File: config.mk
export PLATFORM = ihp-sg13g2
export DESIGN_NAME = if_prefetch_queue_flat
export DESIGN_NICKNAME = d
export VERILOG_FILES = /design/src/rtl/if_prefetch_queue_pkg.sv /design/src/rtl/if_prefetch_queue_if.sv /design/src/rtl/if_prefetch_queue_sync_fifo.sv /design/src/rtl/if_prefetch_queue.sv /design/src/flat_wrapper.sv
export SDC_FILE = /design/constraint.sdc
export NUM_CORES = 1
export LEC_CHECK = 0
export BUFFER_PORTS_ARGS = -buffer_cell sg13g2_buf_2
export CAP_MARGIN = 40
export CORE_MARGIN = 22
export CORE_UTILIZATION = 40
export CTS_CLUSTER_SIZE = 5
export DETAILED_ROUTE_END_ITERATION = 7
export GPL_TIMING_DRIVEN = 1
export PLACE_DENSITY = 0.65
export REMOVE_ABC_BUFFERS = 1
export SETUP_SLACK_MARGIN = 0.5
export SLEW_MARGIN = 20
export SYNTH_ARGS = -nofsm -noshare
export SYNTH_HDL_FRONTEND = slang
export SYNTH_HIERARCHICAL = 1
export SYNTH_SLANG_ARGS = --single-unit
File: constraint.sdc
create_clock -name Clk -period 5.79 [get_ports Clk]
set_clock_uncertainty 0.2 [all_clocks]
set_input_delay 0.579 -clock Clk [delete_from_list [all_inputs] [get_ports Clk]]
set_output_delay 0.579 -clock Clk [all_outputs]
set_load 0.005 [all_outputs]
File: src/rtl/if_prefetch_queue_pkg.sv
// Shared types and constants for the instruction prefetch queue.
package if_prefetch_queue_pkg;

   localparam int INST_W = 32;
   localparam int ADDR_W = 32;

   // Word presented on inst when nothing is buffered.
   localparam logic [INST_W-1:0] NOP_WORD = 32'h0;

   // One buffered fetch result: the instruction and the address following it.
   typedef struct packed {
      logic [INST_W-1:0] inst;
      logic [ADDR_W-1:0] pc4;
   } fetch_entry_t;

   // Sequential fetch step; wraps modulo 2^32.
   function automatic logic [ADDR_W-1:0] next_word_addr(input logic [ADDR_W-1:0] a);
      return a + ADDR_W'(4);
   endfunction

endpackage

File: src/rtl/if_prefetch_queue_if.sv
// Bus bundle between the prefetch queue, instruction memory and IF/ID register.
//
// Handshakes:
//   mem_req/mem_gnt : mem_addr is offered while mem_req=1 and may change freely
//                     until a cycle in which mem_gnt=1; a request is accepted
//                     exactly in a cycle with mem_req & mem_gnt.
//   mem_rvalid      : one word per cycle on mem_rdata, in issue order, no back-pressure.
//   inst_valid/inst_ready : the head entry transfers in a cycle with
//                     inst_valid & inst_ready (and the fetch unit enabled);
//                     inst/inst_pc4 are stable while inst_valid=1 and not taken.
interface if_prefetch_queue_if;
   import if_prefetch_queue_pkg::*;

   logic              mem_req;
   logic [ADDR_W-1:0] mem_addr;
   logic              mem_gnt;
   logic              mem_rvalid;
   logic [INST_W-1:0] mem_rdata;

   logic              inst_valid;
   logic [INST_W-1:0] inst;
   logic [ADDR_W-1:0] inst_pc4;
   logic              inst_ready;

   // Fetch unit side.
   modport master (
      output mem_req, mem_addr,
      input  mem_gnt, mem_rvalid, mem_rdata,
      output inst_valid, inst, inst_pc4,
      input  inst_ready
   );

   // Memory and decode-stage side.
   modport slave (
      input  mem_req, mem_addr,
      output mem_gnt, mem_rvalid, mem_rdata,
      input  inst_valid, inst, inst_pc4,
      output inst_ready
   );

endinterface

File: src/rtl/if_prefetch_queue_sync_fifo.sv
// Small synchronous FIFO with flush and occupancy count.
// Push and pop in the same cycle on a full FIFO both take effect.
// Head data reads as zero when empty.
module sync_fifo #(
   parameter  int WIDTH = 32,
   parameter  int DEPTH = 4,
   localparam int CNT_W = $clog2(DEPTH + 1)
) (
   input  logic             clk_i,
   input  logic             rst_ni,
   input  logic             flush_i,
   input  logic             push_i,
   input  logic [WIDTH-1:0] push_data_i,
   input  logic             pop_i,
   output logic [WIDTH-1:0] head_o,
   output logic [CNT_W-1:0] count_o
);

   localparam int PTR_W = (DEPTH > 1) ? $clog2(DEPTH) : 1;

   logic [WIDTH-1:0] mem_q [DEPTH];
   logic [PTR_W-1:0] rd_ptr_q, rd_ptr_d;
   logic [PTR_W-1:0] wr_ptr_q, wr_ptr_d;
   logic [CNT_W-1:0] count_q, count_d;
   logic             do_pop;
   logic             do_push;

   function automatic logic [PTR_W-1:0] ptr_inc(input logic [PTR_W-1:0] p);
      return (p == PTR_W'(DEPTH - 1)) ? '0 : p + PTR_W'(1);
   endfunction

   assign do_pop  = pop_i & (count_q != '0) & ~flush_i;
   assign do_push = push_i & ((count_q != CNT_W'(DEPTH)) | do_pop) & ~flush_i;

   assign head_o  = (count_q == '0) ? '0 : mem_q[rd_ptr_q];
   assign count_o = count_q;

   // Next pointers and occupancy; flush empties the queue outright.
   always_comb begin
      rd_ptr_d = rd_ptr_q;
      wr_ptr_d = wr_ptr_q;
      count_d  = count_q;
      if (flush_i) begin
         rd_ptr_d = '0;
         wr_ptr_d = '0;
         count_d  = '0;
      end else begin
         if (do_pop)  rd_ptr_d = ptr_inc(rd_ptr_q);
         if (do_push) wr_ptr_d = ptr_inc(wr_ptr_q);
         case ({do_push, do_pop})
            2'b10:   count_d = count_q + CNT_W'(1);
            2'b01:   count_d = count_q - CNT_W'(1);
            default: count_d = count_q;
         endcase
      end
   end

   // Pointer and count registers.
   always_ff @(posedge clk_i or negedge rst_ni) begin
      if (!rst_ni) begin
         rd_ptr_q <= '0;
         wr_ptr_q <= '0;
         count_q  <= '0;
      end else begin
         rd_ptr_q <= rd_ptr_d;
         wr_ptr_q <= wr_ptr_d;
         count_q  <= count_d;
      end
   end

   // Storage; contents are don't-care until written, so no reset.
   always_ff @(posedge clk_i) begin
      if (do_push) mem_q[wr_ptr_q] <= push_data_i;
   end

endmodule

File: src/rtl/if_prefetch_queue.sv
// Instruction fetch front end: issues sequential fetches to a variable
// latency memory, buffers returned words with their PC+4, and on a redirect
// flushes the buffer and discards responses still in flight.
module if_prefetch_queue
   import if_prefetch_queue_pkg::*;
#(
   parameter  int                DEPTH    = 4,
   parameter  int                MAX_OUT  = 2,
   parameter  logic [ADDR_W-1:0] RESET_PC = '0,
   localparam int                CNT_W    = $clog2(DEPTH + 1)
) (
   input  logic                   Clk,
   input  logic                   Clrn,
   input  logic                   En,
   input  logic                   redirect,
   input  logic [ADDR_W-1:0]      redirect_pc,
   if_prefetch_queue_if.master    bus,
   output logic [CNT_W-1:0]       dbg_out_cnt_o,
   output logic [CNT_W-1:0]       dbg_disc_cnt_o
);

   localparam int SUM_W     = CNT_W + 1;
   localparam int TAG_CNT_W = $clog2(MAX_OUT + 1);

   logic [ADDR_W-1:0]    fetch_pc_q, fetch_pc_d;
   logic [CNT_W-1:0]     out_cnt_q, out_cnt_d;
   logic [CNT_W-1:0]     disc_cnt_q, disc_cnt_d;

   logic [CNT_W-1:0]     fifo_cnt;
   fetch_entry_t         fifo_head;
   fetch_entry_t         fifo_push_data;
   logic [ADDR_W-1:0]    tag_head;
   logic [TAG_CNT_W-1:0] tag_cnt;

   logic credit_ok;
   logic grant;
   logic rv;
   logic push;
   logic pop;

   // Issue only while both outstanding-request and buffer-space credits allow;
   // words already in flight reserve a slot so a push can never overflow.
   assign credit_ok   = ({1'b0, out_cnt_q} + {1'b0, fifo_cnt}) < SUM_W'(DEPTH);
   assign bus.mem_req = Clrn & En & ~redirect &
                        (out_cnt_q < CNT_W'(MAX_OUT)) & credit_ok;
   assign bus.mem_addr = fetch_pc_q;

   assign grant = bus.mem_req & bus.mem_gnt;
   // A response with no tag outstanding is a protocol error and is ignored.
   assign rv    = bus.mem_rvalid & (tag_cnt != '0);
   // Words belonging to a pre-redirect fetch stream are never buffered.
   assign push  = rv & ~redirect & (disc_cnt_q == '0);
   assign pop   = bus.inst_valid & bus.inst_ready & En & ~redirect;

   assign fifo_push_data = '{inst: bus.mem_rdata, pc4: tag_head};

   assign bus.inst_valid = (fifo_cnt != '0);
   assign bus.inst       = bus.inst_valid ? fifo_head.inst : NOP_WORD;
   assign bus.inst_pc4   = fifo_head.pc4;

   assign dbg_out_cnt_o  = out_cnt_q;
   assign dbg_disc_cnt_o = disc_cnt_q;

   // Buffered {inst, pc4} entries presented to IF/ID.
   sync_fifo #(
      .WIDTH ($bits(fetch_entry_t)),
      .DEPTH (DEPTH)
   ) u_inst_fifo (
      .clk_i       (Clk),
      .rst_ni      (Clrn),
      .flush_i     (redirect),
      .push_i      (push),
      .push_data_i (fifo_push_data),
      .pop_i       (pop),
      .head_o      (fifo_head),
      .count_o     (fifo_cnt)
   );

   // PC+4 of each granted request, consumed in order as responses return.
   // Not flushed on redirect: stale responses still need their tag retired.
   sync_fifo #(
      .WIDTH (ADDR_W),
      .DEPTH (MAX_OUT)
   ) u_tag_fifo (
      .clk_i       (Clk),
      .rst_ni      (Clrn),
      .flush_i     (1'b0),
      .push_i      (grant),
      .push_data_i (next_word_addr(fetch_pc_q)),
      .pop_i       (rv),
      .head_o      (tag_head),
      .count_o     (tag_cnt)
   );

   // Next fetch address and in-flight / discard bookkeeping.
   always_comb begin
      fetch_pc_d = fetch_pc_q;
      out_cnt_d  = out_cnt_q + CNT_W'(grant) - CNT_W'(rv);
      disc_cnt_d = disc_cnt_q;
      if (redirect) begin
         fetch_pc_d = redirect_pc;
         // Everything still outstanding after this cycle is stale.
         disc_cnt_d = out_cnt_q - CNT_W'(rv);
      end else begin
         if (grant) fetch_pc_d = next_word_addr(fetch_pc_q);
         if (rv && (disc_cnt_q != '0)) disc_cnt_d = disc_cnt_q - CNT_W'(1);
      end
   end

   // Fetch state registers.
   always_ff @(posedge Clk or negedge Clrn) begin
      if (!Clrn) begin
         fetch_pc_q <= RESET_PC;
         out_cnt_q  <= '0;
         disc_cnt_q <= '0;
      end else begin
         fetch_pc_q <= fetch_pc_d;
         out_cnt_q  <= out_cnt_d;
         disc_cnt_q <= disc_cnt_d;
      end
   end

endmodule

File: src/flat_wrapper.sv
// flat-port wrapper written by rule: the top's interface ports become plain ports
module if_prefetch_queue_flat import if_prefetch_queue_pkg::*;
#(
   parameter  int                DEPTH    = 4,
   parameter  int                MAX_OUT  = 2,
   parameter  logic [ADDR_W-1:0] RESET_PC = '0,
   localparam int                CNT_W    = $clog2(DEPTH + 1)
)
  (Clk, Clrn, En, redirect, redirect_pc, dbg_out_cnt_o, dbg_disc_cnt_o, bus_mem_req, bus_mem_addr, bus_mem_gnt, bus_mem_rvalid, bus_mem_rdata, bus_inst_valid, bus_inst, bus_inst_pc4, bus_inst_ready);
  if_prefetch_queue_if bus_i ();
  input  logic Clk;
  input  logic Clrn;
  input  logic En;
  input  logic redirect;
  input  logic [ADDR_W-1:0] redirect_pc;
  output logic [CNT_W-1:0] dbg_out_cnt_o;
  output logic [CNT_W-1:0] dbg_disc_cnt_o;
  output wire logic [$bits(bus_i.mem_req)-1:0] bus_mem_req;
  output wire logic [$bits(bus_i.mem_addr)-1:0] bus_mem_addr;
  input wire logic [$bits(bus_i.mem_gnt)-1:0] bus_mem_gnt;
  input wire logic [$bits(bus_i.mem_rvalid)-1:0] bus_mem_rvalid;
  input wire logic [$bits(bus_i.mem_rdata)-1:0] bus_mem_rdata;
  output wire logic [$bits(bus_i.inst_valid)-1:0] bus_inst_valid;
  output wire logic [$bits(bus_i.inst)-1:0] bus_inst;
  output wire logic [$bits(bus_i.inst_pc4)-1:0] bus_inst_pc4;
  input wire logic [$bits(bus_i.inst_ready)-1:0] bus_inst_ready;
  assign bus_mem_req = bus_i.mem_req;
  assign bus_mem_addr = bus_i.mem_addr;
  assign bus_i.mem_gnt = bus_mem_gnt;
  assign bus_i.mem_rvalid = bus_mem_rvalid;
  assign bus_i.mem_rdata = bus_mem_rdata;
  assign bus_inst_valid = bus_i.inst_valid;
  assign bus_inst = bus_i.inst;
  assign bus_inst_pc4 = bus_i.inst_pc4;
  assign bus_i.inst_ready = bus_inst_ready;
  if_prefetch_queue #(.DEPTH(DEPTH), .MAX_OUT(MAX_OUT), .RESET_PC(RESET_PC)) u_core (.Clk(Clk), .Clrn(Clrn), .En(En), .redirect(redirect), .redirect_pc(redirect_pc), .bus(bus_i), .dbg_out_cnt_o(dbg_out_cnt_o), .dbg_disc_cnt_o(dbg_disc_cnt_o));
endmodule
==> results_dict.tcl, run 1 <==
set metrics [dict create \
    start_util_pct 40.5 \
    cp_num_buf_inv 5 \
    synth.largest_area_cell "dfrbpq_1" \
    path_delay_family "simple AND/OR/NAND/NOR gates" \
    synth-seq-cells 369 \
    coreArea_um2 81200 \
    utilization_pct 50.1 \
    grt_first_pass_wirelength_um 95700 \
    cts_sinks 369 \
    ys_seq_area_share_pct 54.9 \
    crit_fanout 8 \
    synthTopCellsByArea "dfrbpq_1 (55%), mux2_1 (18%), mux4_1 (7.4%)" \
    fin_tns_setup_ns 0 \
    use_metal3_pct 12.9 \
    worstPathArrival_ns 3.15 \
    pin_count 175 \
    cts_hold_buf 0 \
    antenna_found_initial 0 \
    period_needed_ns 3.16 \
    grt_overflow 0 \
    worstPathRequired_ns 5.78 \
    antenna_cells 0 \
    fin_hold_ws_ns 0.113 \
    hold_path_class "reg2reg" \
    hold_viol 0 \
    fin_cells 2019 \
    crit_type "in2reg" \
    drv_slew 0 \
    grt_pass1_vias 12900 \
    synth_area_um2 32900 \
    htreeDepth 4 \
    setup_viol 0 \
    yosys_warnings 6 \
    yosysMostFrequentCell "dfrbpq_1" \
    critical_path.cell_chain "buf_2 > o21ai_1 > or2_1 > nor4_1 > inv_1 > a21oi_2 > nand4_1 > buf_1 > buf_1 > buf_1 > mux2_1" \
    grt-busiest-layer "Metal2" \
    use_metal4_pct 0 \
    die_h_um 331 \
    status "finished, violations left" \
    max-slew-margin-rel_pct 76.9 \
    critPathSlowestCell "nand4_1" \
    irDropWorstVdd_mv 4.24 \
    drv_fanout 1 \
    nFillCells 4369 \
    netlist_instances 1382 \
    place_inst 1921 \
    crit_top_cell "buf_1" \
    drt_drc_violations_left 0 \
    placementRows 75 \
    final_nets 2085 \
    viasPerCell 5.79 \
    area_growth_pct 23.7 \
    die_area_um2 109000 \
    end_kind "flop" \
    worst_setup_path_start_kind "primary input" \
    violations "fanout limit" \
    ys_top_cells_by_count "dfrbpq_1 (369), mux2_1 (327), nor2b_1 (106), nand2_1 (84), mux4_1 (64)" \
    dp_hpwl_um 49500 \
    rsz0062_at_grt "no" \
    tightest_slew_ns 0.578 \
    cts-resized-gates 0 \
    stdcell_area_um2 40700 \
    gr-usage-all-layers_pct 7.60 \
    clockBufferDepth 3 \
    dpl_cell_area_um2 36300 \
    syn_area_per_cell_um2 23.8 \
    numCtsBuffers 91 \
    clk_latency_ns 0.32 \
    crit_path_max_incr_delay_ns 0.53 \
    drive_gt1_share_pct 13.9 \
    portBuffers 174 \
    antenna_left 0 \
    vias 11700 \
    cellPowerDensity_nw_per_um2 185 \
    period_share_pct 54.6 \
    ys_types 37 \
    cts_setup_buffers 0 \
    initialDrtViolationCount 474 \
    grt_max_degree 17 \
    synth_top_area_share_pct 54.9 \
    maxCapViolCount 0 \
    fmax_mhz 316 \
    wire_per_inst_um 31.5 \
    fp.dieW_um 331 \
    taps 0 \
    use_metal2_pct 18.0 \
    routed_wl_um 63600 \
    cts_tree "built" \
    synth_ff_type "dfrbpq_1" \
    gp_congestion 0.517 \
    cts.clk_slew.worst_paths_ns 0.02 \
    cts_root_buf "buf_16" \
    leakagePower_nw 2820 \
    drtPass1Iterations 8 \
]
==> metrics by stage <==
stage	power [mW]	setup WS (ns)
after CTS	7.57	2.53
final	7.54	2.63
after global routing	7.74	2.40
after global placement	4.18	2.38
after floorplan	4.04	0.989
after detailed placement	4.20	2.30
==> registers in the layout (all words and copies together), names as in the netlist <==
name and flops:
u_core/bus.mem_addr 32, u_core/dbg_disc_cnt_o 3, u_core/dbg_out_cnt_o 3, u_core/u_inst_fifo/count_o 3, u_core/u_inst_fifo/mem_q 256, u_core/u_inst_fifo/rd_ptr_q 2
u_core/u_inst_fifo/wr_ptr_q 2, u_core/u_tag_fifo/count_o 2, u_core/u_tag_fifo/mem_q 64, u_core/u_tag_fifo/rd_ptr_q 1, u_core/u_tag_fifo/wr_ptr_q 1
==> worst paths after layout <==
check	from	to	slack (ns)	cells after the start
hold / removal	u_core/u_inst_fifo/mem_q[2][15]	u_core/u_inst_fifo/mem_q[2][15]	0.11	1
min in group asynchronous	Clrn	u_core/bus.mem_addr[31]	0.35	1
setup / recovery	bus_mem_rvalid	u_core/u_inst_fifo/mem_q[3][43]	2.63	11
hold reg to reg	u_core/u_inst_fifo/mem_q[2][15]	u_core/u_inst_fifo/mem_q[2][15]	0.11	1
setup reg to reg	u_core/u_tag_fifo/count_o[1]	u_core/u_inst_fifo/mem_q[3][43]	2.67	10
max in group asynchronous	Clrn	u_core/bus.mem_addr[4]	3.95	5
==> routing by layer <==
layer   wire (um)  up-vias
Metal3      29700      108
Metal1          -     6260
Metal2      33000     5312
Metal4        920        0
Metal5          0        -
==> cell type report <==
class | count | area, um2 | share of cell area [%]
multi-input cells | 896 | 13200 | 32.4
flip-flops and latches | 369 | 18100 | 44.4
clock inverters | 1 | 5.44 | 0.0134
repair buffers | 308 | 2550 | 6.27
inverters | 22 | 122 | 0.298
tie cells | 326 | 2370 | 5.81
clock buffers | 97 | 4400 | 10.8
==> worst register-to-register path: stages (launching register included) <==
cell and delay [ns]:
dfrbpq_1 0.24, o21ai_1 0.22, or2_1 0.21, nor4_1 0.43, inv_1 0.14, a21oi_2 0.16
nand4_1 0.53, buf_1 0.27, buf_1 0.21, buf_1 0.21, mux2_1 0.17
==> layout by cell type (no fill, tap or decap), types with 16 or more instances in the layout <==
master	count
a22oi_1	16
nor3_1	24
buf_1	133
inv_1	22
mux4_1	64
o21ai_1	27
buf_2	175
nor2_1	25
nand3_1	35
buf_16	97
dfrbpq_1	369
nand2_1	84
nand4_1	19
a21oi_1	48
nand2b_1	40
xnor2_1	27
mux2_1	327
nor2b_1	106
tiehi	320
==> power breakdown <==
group | internal [mW] | switching [mW]
logic | 0.195 | 0.169
clock network | 2.42 | 0.943
registers | 3.71 | 0.0936
total | 6.33 | 1.21
==> kinds of logic (layout without fill, tap and decap cells) <==
kind of cell              Yosys count  in the layout  share of synthesized area [%]
muxes                             391            391                           25.4
and+or+nand+nor                   373            373                           10.3
DFF                               369            369                           54.9
buffers and inverters             114            428                           4.90
AOI/OAI and AO/OA                  94             94                           2.72
xor gates and xnor gates           38             38                           1.68
other                               3            326                         0.0661
No activity file was read; power rests on OpenSTA's default activity.
==> inputs of run 2 (changes only) <==
- ABC_AREA: unset -> 1
- clock period: 5.79 -> 3.1 ns (I/O delays scaled with it)
==> results_dict.tcl, run 2 <==
set metrics [dict create \
    status "finished, violations left" \
    violations "fanout limit" \
    irDropWorstVdd_mv 6.71 \
    wire_per_inst_um 24.3 \
    vias 16100 \
    crit_path_max_incr_delay_ns 0.20 \
    drive_gt1_share_pct 11.0 \
    nFillCells 4716 \
    dr_wl_metal3_um 31900 \
    synthTopCellsByArea "dfrbpq_1 (54%), o21ai_1 (9.7%), nand2_1 (8.2%)" \
    grt_pass1_vias 16500 \
    multi_input_area_um2 12200 \
    drv_fanout 1 \
    cellPowerDensity_nw_per_um2 353 \
    routed_wl_um 71400 \
    hold_path_class "in2reg" \
    path_delay_family "buffers and inverters" \
    critPathSlowestCell "dfrbpq_2" \
    gr-usage-all-layers_pct 8.28 \
    metal4_length_um 1520 \
    maxCapViolCount 0 \
    clockBufferDepth 3 \
    final_nets 3001 \
    setup_viol 0 \
    grt_max_degree 17 \
    ys_seq_area_share_pct 54.3 \
    worstPathRequired_ns 2.59 \
    cts_sinks 369 \
    drt_drc_violations_left 0 \
    synth_ff_type "dfrbpq_1" \
    metal2_length_um 38000 \
    rsz0062_at_grt "yes" \
    synth.largest_area_cell "dfrbpq_1" \
    gp_congestion 0.551 \
    dr.max_layer_used "Metal4" \
    r2r_cells 21 \
    antenna_left 0 \
    worst_setup_path_start_kind "flop" \
    grt_first_pass_wirelength_um 111000 \
    ys_top_cells_by_count "nand2_1 (374), dfrbpq_1 (369), o21ai_1 (357), a21oi_1 (234), inv_1 (220)" \
    antenna_cells 0 \
    yosysMostFrequentCell "nand2_1" \
    tightest_slew_ns 0.421 \
    coreArea_um2 82700 \
    crit_fanout 3 \
    synth_area_um2 33300 \
    fmax_mhz 387 \
    largest-register "u_core/u_inst_fifo/mem_q" \
    fin_cells 2935 \
    final_cell_mix "nand2_1 (372), dfrbpq_1 (365), o21ai_1 (357)" \
    area_growth_pct 29.0 \
    syn_area_per_cell_um2 15.5 \
    portBuffers 174 \
    largest_register_ffs 256 \
    fin_tns_setup_ns 0 \
    cp_num_buf_inv 22 \
    min_to "u_core/u_inst_fifo/mem_q[3][55]" \
    rr_startpoint "u_core/bus.mem_addr[4]" \
    cts_tree "built" \
    hold_viol 0 \
    pin_count 175 \
    htreeDepth 4 \
    yosys_warnings 6 \
    synth-seq-cells 369 \
    fp.dieW_um 333 \
    end_kind "output port" \
    period_needed_ns 2.59 \
    start_util_pct 40.2 \
    critical_path.cell_chain "buf_1 > buf_1 > buf_1 > buf_1 > buf_1 > buf_1 > buf_1 > buf_1 > buf_1 > buf_1 > buf_1 > buf_1 > buf_1 > buf_1 > buf_1 > buf_1 > buf_1 > buf_1 > buf_1 > buf_1 > buf_1 > buf_2" \
    crit_type "reg2out" \
    place_ws_ns -0.0809 \
    clk_latency_ns 0.32 \
    place_inst 2727 \
    cp_num_cells 22 \
    final_common_cell "nand2_1" \
    die_h_um 333 \
    max-slew-margin-rel_pct 83.2 \
    crit_top_cell "buf_1" \
    netlist_instances 2147 \
    viasPerCell 5.47 \
    drv_slew 0 \
    worstPathArrival_ns 2.08 \
    cts.clk_slew.worst_paths_ns 0.02 \
    worst_slack_ns 0.513 \
    rrSetupSlack_ns 0.58 \
    drtPass1Iterations 4 \
    cts_root_buf "buf_16" \
    leakagePower_nw 2750 \
    antenna_found_initial 0 \
    dp_hpwl_um 53500 \
    period_share_pct 83.4 \
    placementRows 76 \
    taps 0 \
    ys_types 31 \
    grt_overflow 0 \
    seqCellArea_um2 18100 \
    reg2reg_to "u_core/bus.mem_addr[22]" \
    die_area_um2 111000 \
    worstHoldStart "bus_mem_rdata[23]" \
    utilization_pct 51.9 \
    initialDrtViolationCount 814 \
    synth_top_area_share_pct 54.3 \
    holdPathStages 3 \
    fin_hold_ws_ns 0.0414 \
    numCtsBuffers 91 \
]
[run 2: cell types whose count changed after synthesis, moves of 61 or more]
| cell | delta |
|---|---|
| a21oi_1 | +186 |
| inv_1 | +199 |
| mux2_1 | -325 |
| o21ai_1 | +330 |
| nand2b_1 | +89 |
| nand2_1 | +290 |
| mux4_1 | -64 |
| nor2b_1 | -69 |
| nor2_1 | +61 |
[run 2: per-layer routing]
| metal | vias to the layer above | global-route usage [%] |
|---|---|---|
| Metal5 | - | 0 |
| Metal2 | 7286 | 20.1 |
| Metal1 | 8526 | - |
| Metal3 | 247 | 13.6 |
| Metal4 | 0 | 0.0499 |
[run 2: stage by stage]
stage / total power, mW / area, um2
3_5_place_dp: 8.83 / 37100
3_3_place_gp: 8.79 / 37100
6_report: 15.2 / 42900
2_1_floorplan: 8.22 / 33900
5_1_grt: 15.7 / 42900
4_1_cts: 15.2 / 42600
[run 2: final cells by class]
class	count	area share [%]
Clock buffer	97	10.2
Sequential cell	369	42.1
Clock inverter	1	0.0127
Tie cell	326	5.51
Multi-Input combinational cell	1403	28.5
Timing Repair Buffer	514	10.7
Inverter	225	2.91
[run 2: worst max path at each step]
stage / start / slack [ns] / to
6_report: u_core/bus.mem_addr[4] / 0.51 / bus_mem_addr[4]
5_1_grt: u_core/bus.mem_addr[4] / 0.34 / bus_mem_addr[4]
4_1_cts: u_core/bus.mem_addr[3] / 0.50 / u_core/u_tag_fifo/mem_q[0][31]
3_5_place_dp: u_core/bus.mem_addr[2] / -0.08 / u_core/u_tag_fifo/mem_q[0][30]
3_3_place_gp: u_core/bus.mem_addr[2] / 0.1 / u_core/u_tag_fifo/mem_q[0][31]
2_1_floorplan: u_core/u_inst_fifo/count_o[1] / -0.98 / u_core/u_inst_fifo/mem_q[0][0]
[run 2: logic make-up after synthesis]
logic type             Yosys count  synth area share [%]
AND/OR/NAND/NOR                755                  18.3
AO/OA/AOI/OAI                  618                  17.0
buffers and inverters          372                  9.00
flip-flops                     369                  54.3
XOR/XNOR                        28                  1.22
other                            3                0.0654
multiplexers                     2                 0.109
[run 2: power breakdown]
part / internal (mW) / switching (mW) / total, mW
Combinational: 0.623 / 0.906 / 1.53
Clock: 4.53 / 1.77 / 6.30
Sequential: 7.12 / 0.211 / 7.33
Total: 12.3 / 2.89 / 15.2
[run 2: repair_timing]
| item | CTS | global route |
|---|---|---|
| setup endpoints to repair | 24 | 88 |
| hold buffers | 55 | 0 |
| gates resized for setup | 3 | 14 |
| endpoints found under the hold margin | 86 | 0 |
| pin swaps | 11 | 18 |
| setup buffers | 21 | 34 |
[run 2: worst reg2reg max path: stages, from the launching register on]
cell and delay [ns]:
dfrbpq_2 0.20, inv_4 0.03, nor3_2 0.14, nand4_1 0.11
buf_2 0.11, nor3_2 0.09, nand4_1 0.17, nor3_2 0.20
nand4_1 0.19, buf_1 0.11, buf_1 0.06, buf_1 0.06
buf_1 0.06, buf_1 0.06, buf_1 0.06, buf_1 0.06
buf_1 0.07, buf_2 0.08, xnor2_1 0.10, buf_1 0.10
inv_1 0.03, o21ai_1 0.07
